--- src/rtl/bcd_display_scanner.sv ---
// Scans NUM_DIGITS double-buffered BCD digits onto one shared active-low 7-segment bus with anode strobes.
// seg_n/an_n are registered (1 clock behind prescaler/index state); no backpressure, free-running scan.
module bcd_display_scanner #(
  parameter int NUM_DIGITS   = 4,
  parameter int SCAN_DIV     = 1000,
  parameter int BLINK_FRAMES = 64
) (
  input  logic                    clk,
  input  logic                    rst_n,
  input  logic [4*NUM_DIGITS-1:0] digits_bcd,
  input  logic                    load,
  input  logic                    display_en,
  input  logic                    blank_lz,
  input  logic [NUM_DIGITS-1:0]   blink_mask,
  output logic [6:0]              seg_n,
  output logic [NUM_DIGITS-1:0]   an_n,
  output logic                    frame_done
);

  localparam int PW = (SCAN_DIV > 1) ? $clog2(SCAN_DIV) : 1;
  localparam int IW = (NUM_DIGITS > 1) ? $clog2(NUM_DIGITS) : 1;
  localparam int FW = (BLINK_FRAMES > 1) ? $clog2(BLINK_FRAMES) : 1;

  localparam logic [PW-1:0] PRESC_LAST = PW'(SCAN_DIV - 1);
  localparam logic [IW-1:0] IDX_LAST   = IW'(NUM_DIGITS - 1);
  localparam logic [FW-1:0] FRAME_LAST = FW'(BLINK_FRAMES - 1);

  logic [4*NUM_DIGITS-1:0] shadow_q, shadow_d;
  logic [4*NUM_DIGITS-1:0] disp_q, disp_d;
  logic [PW-1:0]           presc_q, presc_d;
  logic [IW-1:0]           idx_q, idx_d;
  logic [FW-1:0]           frame_cnt_q, frame_cnt_d;
  logic                    blink_phase_q, blink_phase_d;
  logic                    frame_done_q, frame_done_d;
  logic [6:0]              seg_n_q, seg_n_d;
  logic [NUM_DIGITS-1:0]   an_n_q, an_n_d;

  logic                    slot_end;
  logic                    frame_wrap;
  logic [3:0]              cur_dig;
  logic                    lz_blank;
  logic                    blink_bit;
  logic                    upper_zero;
  logic [6:0]              seg_dec;
  logic                    blank;

  // Scan sequencing and tear-free display update.
  always_comb begin
    shadow_d      = load ? digits_bcd : shadow_q;
    disp_d        = disp_q;
    presc_d       = presc_q + 1'b1;
    idx_d         = idx_q;
    frame_cnt_d   = frame_cnt_q;
    blink_phase_d = blink_phase_q;
    frame_done_d  = 1'b0;
    slot_end      = (presc_q == PRESC_LAST);
    frame_wrap    = slot_end && (idx_q == IDX_LAST);

    if (slot_end) begin
      presc_d = '0;
      idx_d   = frame_wrap ? '0 : idx_q + 1'b1;
    end

    // Display copy takes the pre-edge shadow, so a load on the wrap edge waits a frame.
    if (frame_wrap) begin
      disp_d       = shadow_q;
      frame_done_d = 1'b1;
      if (frame_cnt_q == FRAME_LAST) begin
        frame_cnt_d   = '0;
        blink_phase_d = ~blink_phase_q;
      end else begin
        frame_cnt_d = frame_cnt_q + 1'b1;
      end
    end
  end

  // Current digit select plus leading-zero run scanned from the most significant digit down.
  always_comb begin
    cur_dig    = 4'd0;
    lz_blank   = 1'b0;
    blink_bit  = 1'b0;
    upper_zero = blank_lz;
    for (int i = NUM_DIGITS - 1; i >= 0; i--) begin
      upper_zero = upper_zero && (disp_q[4*i +: 4] == 4'd0);
      if (idx_q == IW'(i)) begin
        cur_dig   = disp_q[4*i +: 4];
        lz_blank  = upper_zero && (i != 0);
        blink_bit = blink_mask[i];
      end
    end
  end

  always_comb begin
    case (cur_dig)
      4'd0:    seg_dec = 7'b0000001;
      4'd1:    seg_dec = 7'b1001111;
      4'd2:    seg_dec = 7'b0010010;
      4'd3:    seg_dec = 7'b0000110;
      4'd4:    seg_dec = 7'b1001100;
      4'd5:    seg_dec = 7'b0100100;
      4'd6:    seg_dec = 7'b0100000;
      4'd7:    seg_dec = 7'b0001101;
      4'd8:    seg_dec = 7'b0000000;
      4'd9:    seg_dec = 7'b0000100;
      default: seg_dec = 7'b1111111;
    endcase

    blank   = !display_en || (blink_bit && blink_phase_q) || lz_blank;
    seg_n_d = blank ? 7'b1111111 : seg_dec;
    // Anodes stay dark for the first cycle of every slot to avoid ghosting between digits.
    an_n_d  = (!display_en || (presc_q == '0)) ? '1 : ~(NUM_DIGITS'(1) << idx_q);
  end

  always_ff @(posedge clk or negedge rst_n) begin
    if (!rst_n) begin
      shadow_q      <= '0;
      disp_q        <= '0;
      presc_q       <= '0;
      idx_q         <= '0;
      frame_cnt_q   <= '0;
      blink_phase_q <= 1'b0;
      frame_done_q  <= 1'b0;
      seg_n_q       <= 7'b1111111;
      an_n_q        <= '1;
    end else begin
      shadow_q      <= shadow_d;
      disp_q        <= disp_d;
      presc_q       <= presc_d;
      idx_q         <= idx_d;
      frame_cnt_q   <= frame_cnt_d;
      blink_phase_q <= blink_phase_d;
      frame_done_q  <= frame_done_d;
      seg_n_q       <= seg_n_d;
      an_n_q        <= an_n_d;
    end
  end

  assign seg_n      = seg_n_q;
  assign an_n       = an_n_q;
  assign frame_done = frame_done_q;

endmodule

--- config.mk ---
export PLATFORM = ihp-sg13g2
export DESIGN_NAME = bcd_display_scanner
export DESIGN_NICKNAME = d
export VERILOG_FILES = /design/src/rtl/bcd_display_scanner.sv
export SDC_FILE = /design/constraint.sdc
export NUM_CORES = 1
export LEC_CHECK = 0
export BUFFER_PORTS_ARGS = -buffer_cell sg13g2_buf_2
export CAP_MARGIN = 5
export CORE_MARGIN = 24
export CORE_UTILIZATION = 55
export DETAILED_ROUTE_END_ITERATION = 8
export PLACE_DENSITY = 0.84
export RECOVER_POWER = 50
export SYNTH_ARGS = -nofsm -noshare
export SYNTH_HDL_FRONTEND = slang
export SYNTH_SLANG_ARGS = --single-unit
--- constraint.sdc ---
create_clock -name clk -period 2.4 [get_ports clk]
set_input_delay 0.12 -clock clk [delete_from_list [all_inputs] [get_ports clk]]
set_output_delay 0.12 -clock clk [all_outputs]
set_load 0.005 [all_outputs]
==> reports/metrics.cfg, run 1 <==
[outcome]
status = finished with violations
violations = max-fanout violations

[cts]
htreeDepth = 4
cts-root-buf = buf_4
post-cts-setup-buffers = 0
cts_tree = done
postCtsResizedCells = 0
clk_latency_ps = 330
cts.clk_slew.worst_paths_ps = 30
cts_made_buffers = 17
clk_path_buf_depth = 2
cts_sinks = 63

[worst_setup_path]
worstReg2RegEnd = disp_q[10]$_DFFE_PN0P_
cp_top_family = simple AND/OR/NAND/NOR gates
cpPeakStageDelay_ps = 230
start_kind = register
critPathSlowestCell = dfrbpq_1
cp-startpoint = presc_q[5]$_DFF_PN0_
crit_arrival_ps = 1800
worstRegToRegCells = 6
crit_chain = and4_2 -> and4_1 -> and2_2 -> buf_1 -> buf_1 -> mux2_1
crit_buf_inv = 2
cp-end-kind = register
cp_max_fo = 8
crit_top_cell = buf_1
worst-setup-path-type = register to register
required_ps = 2610
r2r_start = presc_q[5]$_DFF_PN0_
r2r_slack_ps = 810

[cells_and_area]
final_cell_mix = 63 x dfrbpq_1, 35 x buf_1, 34 x mux2_1
final_cells = 313
layout-drive-gt1-share = 0.134
finalNetCount = 339
final_common_cell = dfrbpq_1
area_growth_pct = 17.9
diodes = 0
final_util = 0.672

[sta]
setup_ws_ps = 811
finalCritPeriodShare = 0.662
slew_viol_final = 0
fin_crit_ps = 1590
rsz0062_at_grt = false
clock_skew_ps = 2.83
relSlewSlack = 0.856
drv_fanout = 1
tightest_slew_ps = 360
fmax_mhz = 629
setup_viol = 0
fin_setup_tns_ps = 0
hold_slack_ps = 59.0
hold_viol = 0

[min_path]
worstHoldStart = load
hold-path-endpoint = shadow_q[3]$_DFFE_PN0P_
hold_depth = 2
min_path_type = input pin to register

[grt]
grt_pass1_wl_um = 12500
first_global_vias = 1982
overflow = 0
antenna_found_initial = 0
grt_usage = 0.0530
grt_max_degree = 17

[floorplan]
tap-cell-count = 0
die_area_um2 = 21200
coreArea_um2 = 9210
die_h_um = 146
rows = 25
pin_count = 37
die_width_um = 146
start_util = 0.570

[routing]
drc = 0
drt-total-wl_um = 7560
wl_metal3_um = 3390
drtIter0Drc = 115
wl_per_cell_um = 24.1
vias = 1831
drtPass1Iterations = 4
ant_nets = 0
viasPerCell = 5.85
wl_metal4_um = 127
wl_metal2_um = 4040

[logic_synthesis]
syn_inst = 231
synth.avg_cell_area_um2 = 22.7
synth_nets = 256
syn_area_um2 = 5250
yosysUniqueCellTypes = 29
synth_simple_gate_area_frac = 0.129
synthMuxAreaShare = 0.154
ys.flop_type = dfrbpq_1
yosysSeqAreaShare = 0.588
synth_comb_area_leader = multiplexers
synth.ff_latch_count = 63
synth_compound_area_frac = 0.0207
synthXorXnorAreaFrac = 0.0526
synth_warnings = 1

[place]
gp_congestion = 0.496
dp_slack_ps = 821
dp_cells = 277
dp_hpwl_um = 5450
io_buffers = 36

[power]
ir_drop_uv = 2190
power_leakage_nw = 237
power_per_cell_area_nw_per_um2 = 372

[job]
cap_violations = 0

## what timing repair did
action                                  4_1_cts  5_1_grt
hold buffers                                 18        0
hold endpoints to repair                     23        0
endpoints found under the setup margin        0        0
## final cells by class
class	instances	area (um2)
Clock buffer	17	392
Clock inverter	1	5.44
Fill cell	400	3020
Inverter	16	87.1
Multi-Input combinational cell	141	1870
Sequential cell	63	3090
Timing Repair Buffer	75	748
## report_power, final
| part | internal [W] | switching, W | total, W |
|---|---|---|---|
| logic | 0.0000479 | 0.0000297 | 0.0000776 |
| registers | 0.00144 | 0.0000102 | 0.00145 |
| clock network | 0.000502 | 0.000273 | 0.000775 |
| total | 0.00199 | 0.000313 | 0.00230 |
## cells in the mapped netlist (all sizes together) (3+ instances only)
master  number  area [um2]
a21o         3        38.1
a21oi        5        45.4
and2         7        65.3
buf         11         205
dfrbpq      63        3090
inv         16        87.1
mux2        34         617
mux4         5         191
nand2       11        79.8
nand2b       3        27.2
nand3        5        45.4
nand4        5        54.4
nor2        12        90.7
nor3        10        90.7
nor4        11         120
or2          3        27.2
xnor2        8         116
xor2        11         160
## worst max-delay path by stage
stage / end / depth (start not counted)
after floorplan: disp_q[14]$_DFFE_PN0P_ / 8
after global placement: disp_q[13]$_DFFE_PN0P_ / 6
after detailed placement: disp_q[10]$_DFFE_PN0P_ / 6
after CTS: disp_q[10]$_DFFE_PN0P_ / 6
after global routing: disp_q[10]$_DFFE_PN0P_ / 6
final: disp_q[10]$_DFFE_PN0P_ / 6
## sequential cells by signal, indices dropped and copies added (netlist names)
name and count:
an_n 4, blink_phase_q 1, disp_q 16, frame_cnt_q 6, frame_done 1, idx_q 2, presc_q 10, seg_n 7
shadow_q 16
## through the flow
step	power (W)	cell area [um2]
after floorplan	0.00148	5250
after global placement	0.00152	5520
after detailed placement	0.00152	5520
after CTS	0.00232	6210
after global routing	0.00237	6190
final	0.00230	6190
## cell families (layout without fill, tap and decap cells)
kind of cell / Yosys count / after routing
buffers and inverters: 27 / 109
multiplexers: 39 / 39
AND/OR/NAND/NOR: 73 / 73
XOR/XNOR: 19 / 19
flip-flops: 63 / 63
AO/OA/AOI/OAI: 10 / 10
## metal layers
layer / track usage / share of wire / vias up
Metal1: - / - / 1024
Metal2: 0.132 / 0.53 / 776
Metal3: 0.0850 / 0.45 / 31
Metal4: 0 / 0.017 / 0
Metal5: 0 / 0 / -
Power figures use the tool's default switching activity.
==> run 2: changes to the inputs <==
==> constraint.sdc (replaced) <==
create_clock -name clk -period 1.65 [get_ports clk]
set_input_delay 0.0825 -clock clk [delete_from_list [all_inputs] [get_ports clk]]
set_output_delay 0.0825 -clock clk [all_outputs]
set_load 0.005 [all_outputs]
==> run 2 against run 1 <==
The run still ends with max-fanout violations unresolved. Clock skew up 3.0 ps. Worst hold slack hardly changed. Combinational power rose by 52%. Cell count grew 0.96%. Flip-flop and latch count unchanged. Total power grew 46%.
==> reports/metrics.cfg, run 2 (synthesis results as in run 1) <==
[cts]
htreeDepth = 4
cts.clk_slew.worst_paths_ps = 30
clk_path_buf_depth = 2
cts-root-buf = buf_4
cts_made_buffers = 17
cts_tree = done
post-cts-setup-buffers = 0
clk_latency_ps = 330
cts_sinks = 63

[place]
dp_slack_ps = 59.6
io_buffers = 36
dp_hpwl_um = 6190
placedInstanceArea_um2 = 5540
gp_congestion = 0.496

[worst_setup_path]
r2r_slack_ps = 130
worst-setup-path-type = register to register
worstRegToRegCells = 7
cp-end-kind = register
r2r_start = presc_q[5]$_DFF_PN0_
worstReg2RegEnd = frame_cnt_q[0]$_DFFE_PN0P_
start_kind = register
required_ps = 1860
crit_arrival_ps = 1720
cp_max_fo = 8
cp-startpoint = presc_q[5]$_DFF_PN0_

[grt]
overflow = 0
grt_pass1_wl_um = 13400
grt_max_degree = 17
first_global_vias = 1957
grt_usage = 0.0579
antenna_found_initial = 0

[floorplan]
pin_count = 37
coreArea_um2 = 9210
start_util = 0.570
tap-cell-count = 0
die_width_um = 146
rows = 25
die_h_um = 146
die_area_um2 = 21200

[routing]
drt-total-wl_um = 8340
drc = 0
top_layer_used = Metal4
ant_nets = 0
drtIter0Drc = 170
vias = 1918
wl_per_cell_um = 26.4
wl_metal3_um = 3480
wl_metal4_um = 229
viasPerCell = 6.07
drtPass1Iterations = 4
wl_metal2_um = 4630

[cells_and_area]
design_area_um2 = 6230
layout-drive-gt1-share = 0.142
multi_input_area_um2 = 1870
area_growth_pct = 18.7
final_util = 0.676
diodes = 0
final_cell_mix = 63 x dfrbpq_1, 34 x mux2_1, 34 x buf_1
nFillCells = 394
regArea_um2 = 3090
finalNetCount = 342
final_common_cell = dfrbpq_1
top_regs = disp_q (16), shadow_q (16), presc_q (10)

[sta]
setup_ws_ps = 134
finalCritPeriodShare = 0.919
fin_setup_tns_ps = 0
rsz0062_at_grt = false
tightest_slew_ps = 372
clock_skew_ps = 5.82
fin_crit_ps = 1520
hold_viol = 0
drv_fanout = 1
fmax_mhz = 660
setup_viol = 0
slew_viol_final = 0
relSlewSlack = 0.852

[min_path]
worstHoldStart = blank_lz
min_path_type = input pin to register
hold_depth = 4
hold-path-endpoint = seg_n[6]$_DFF_PN1_

[outcome]
violations = max-fanout violations
status = finished with violations

[power]
ir_drop_uv = 3170
power_per_cell_area_nw_per_um2 = 540
power_leakage_nw = 236

[job]
cap_violations = 0

[run 2: how the worst max path moves through the flow]
stage / endpoint / slack [ps] / cells after the start
2_1_floorplan: disp_q[14]$_DFFE_PN0P_ / 430 / 8
3_3_place_gp: frame_cnt_q[0]$_DFFE_PN0P_ / 340 / 6
3_5_place_dp: frame_cnt_q[0]$_DFFE_PN0P_ / 60 / 7
4_1_cts: frame_cnt_q[0]$_DFFE_PN0P_ / 40 / 7
5_1_grt: frame_cnt_q[0]$_DFFE_PN0P_ / 40 / 7
6_report: frame_cnt_q[0]$_DFFE_PN0P_ / 130 / 7
[run 2: through the flow]
step / instances / total power, W / hold WS, ps
after global placement: 278 / 0.00221 / 271
after global routing: 316 / 0.00345 / 59.3
after floorplan: 231 / 0.00216 / 180
after CTS: 316 / 0.00338 / 48.9
final: 316 / 0.00336 / 58.8
after detailed placement: 279 / 0.00222 / 272
[run 2: final cells by class]
class                   instances  area share
inverters                      16      0.0140
multi-input cells             141       0.300
repair buffers                 78       0.127
clock buffers                  17      0.0629
flip-flops and latches         63       0.496
clock inverters                 1    0.000874
[run 2: power by group]
group	internal [W]	switching, W
Clock	0.000731	0.000404
Sequential	0.00209	0.0000153
Combinational	0.0000727	0.0000455
[run 2: repair_timing]
action	in CTS	in global routing
hold endpoints to repair	25	0
gates resized for setup	0	1
hold buffers	19	0
endpoints found under the setup margin	0	8
[run 2: routing by layer]
metal / vias to the layer above / track usage
Metal3: 35 / 0.0843
Metal4: 0 / 0
Metal2: 853 / 0.156
Metal1: 1030 / -
Metal5: - / 0
[run 2: worst max-delay path, cell delays in order (launching register included)]
cell and delay, ps:
dfrbpq_1 250, and4_2 230, and4_1 240, and2_2 200
buf_4 140, buf_2 150, buf_1 100, xor2_1 90
==> run 3: changes to the inputs <==
--- a/config.mk
+++ b/config.mk
@@ -9,6 +9,7 @@
 export CAP_MARGIN = 5
 export CORE_MARGIN = 24
 export CORE_UTILIZATION = 55
+export CTS_BUF_LIST = sg13g2_buf_16
 export DETAILED_ROUTE_END_ITERATION = 8
 export PLACE_DENSITY = 0.84
 export RECOVER_POWER = 50
==> run 3 against run 2 <==
First-iteration DRC count shrank 32%. The run still ends with max-fanout violations unresolved. Register-to-register slack is essentially flat. Critical endpoint is now disp_q[4]$_DFFE_PN0P_. Combinational power fell by 26%. Clock power is 78% higher. Worst setup slack got worse by 3.8 ps. Non-clock buffer count decreased by 19.
==> reports/metrics.cfg, run 3 (synthesis results as in run 1) <==
[grt]
use_metal4 = 0
metal3_usage = 0.0840
grt_pass1_wl_um = 12800
first_global_vias = 1911
metal2_usage = 0.144
antenna_found_initial = 0
top_usage_layer = Metal2
overflow = 0
grt_usage = 0.0553
grt_max_degree = 17

[cts]
cts.clk_slew.worst_paths_ps = 20
cts-root-buf = buf_16
cts_sinks = 63
clk_latency_ps = 210
post-cts-setup-buffers = 0
cts_made_buffers = 17
cts_tree = done
clk_path_buf_depth = 2
htreeDepth = 4

[floorplan]
coreArea_um2 = 9210
start_util = 0.570
tap-cell-count = 0
die_width_um = 146
die_area_um2 = 21200
rows = 25
pin_count = 37
die_h_um = 146

[routing]
wl_per_cell_um = 26.9
drtIter0Drc = 115
drc = 0
drt-total-wl_um = 8000
vias = 1818
wl_metal4_um = 44
viasPerCell = 6.12
ant_nets = 0
wl_metal3_um = 3440
wl_metal2_um = 4520
drtPass1Iterations = 4

[power]
ir_drop_uv = 5000
power_per_cell_area_nw_per_um2 = 668
power_leakage_nw = 237

[worst_setup_path]
r2r_start = presc_q[5]$_DFF_PN0_
critPathSlowestCell = dfrbpq_1
worstReg2RegEnd = disp_q[4]$_DFFE_PN0P_
cpPeakStageDelay_ps = 240
cp_max_fo = 8
crit_arrival_ps = 1610
cp-startpoint = presc_q[5]$_DFF_PN0_
r2r_slack_ps = 130
required_ps = 1740
worstRegToRegCells = 6
worst-setup-path-type = register to register
start_kind = register
cp-end-kind = register
crit_chain = and4_2 -> and4_1 -> and2_2 -> buf_4 -> buf_2 -> mux2_1
crit_path_end = disp_q[4]$_DFFE_PN0P_

[sta]
fin_setup_tns_ps = 0
drv_fanout = 1
fin_crit_ps = 1520
tightest_slew_ps = 384
clock_skew_ps = 5.73
finalCritPeriodShare = 0.921
fmax_mhz = 658
hold_viol = 0
relSlewSlack = 0.847
slew_viol_final = 0
setup_ws_ps = 130
setup_viol = 0
rsz0062_at_grt = false

[cells_and_area]
finalNetCount = 323
top_regs = disp_q (16), shadow_q (16), presc_q (10)
area_growth_pct = 20.0
final_util = 0.684
final_common_cell = dfrbpq_1
layout-drive-gt1-share = 0.148
nFillCells = 378
diodes = 0
final_cell_mix = 63 x dfrbpq_1, 35 x buf_1, 34 x mux2_1

[place]
dp_slack_ps = 59.6
io_buffers = 36
gp_congestion = 0.496
dp_hpwl_um = 6190

[min_path]
min_path_type = input pin to register

[job]
cap_violations = 0

[outcome]
status = finished with violations
violations = max-fanout violations

==> run 3: cell type report <==
class | count | area, um2 | area share
clock inverters | 1 | 5.44 | 0.000865
clock buffers | 17 | 771 | 0.123
inverters | 16 | 87.1 | 0.0138
multi-input cells | 141 | 1870 | 0.297
flip-flops and latches | 63 | 3090 | 0.490
repair buffers | 59 | 477 | 0.0758
==> run 3: repair_timing <==
action                     4_1_cts  5_1_grt
hold buffers                     0        0
gates resized for setup          0        1
setup endpoints to repair        0        8
==> run 3: layer usage <==
| layer | share of wire | vias to the layer above |
|---|---|---|
| Metal3 | 0.43 | 15 |
| Metal2 | 0.57 | 809 |
| Metal4 | 0.0055 | 0 |
| Metal1 | - | 994 |
| Metal5 | 0 | - |
==> run 3: how the worst min path moves through the flow <==
stage / startpoint / to / slack [ps] / cells after the start
2_1_floorplan: rst_n / an_n[0]$_DFF_PN1_ / 180 / 0
3_3_place_gp: digits_bcd[9] / shadow_q[9]$_DFFE_PN0P_ / 270 / 2
3_5_place_dp: digits_bcd[7] / shadow_q[7]$_DFFE_PN0P_ / 270 / 2
4_1_cts: digits_bcd[3] / shadow_q[3]$_DFFE_PN0P_ / 50 / 2
5_1_grt: digits_bcd[0] / shadow_q[0]$_DFFE_PN0P_ / 50 / 2
6_report: digits_bcd[7] / shadow_q[7]$_DFFE_PN0P_ / 60 / 2
==> run 3: worst max-delay path, delay by kind of cell (launching register included) <==
family,cells,cell delay [ps]
buffers and inverters,2,290
flip-flops,1,240
multiplexers,1,190
AND/OR/NAND/NOR,3,670
==> run 3: stage by stage <==
| step | total power [W] | cell area, um2 | instances | hold slack, ps |
|---|---|---|---|---|
| after global routing | 0.00430 | 6290 | 297 | 51.4 |
| after global placement | 0.00221 | 5530 | 278 | 271 |
| after detailed placement | 0.00222 | 5540 | 279 | 272 |
| after CTS | 0.00423 | 6320 | 297 | 51.1 |
| after floorplan | 0.00216 | 5250 | 231 | 180 |
| final | 0.00420 | 6290 | 297 | 64.6 |
==> run 3: power breakdown <==
part / switching, W / internal (W)
combinational: 0.0000400 / 0.0000472
clock: 0.000522 / 0.00148
sequential: 0.0000151 / 0.00210
total: 0.000577 / 0.00363
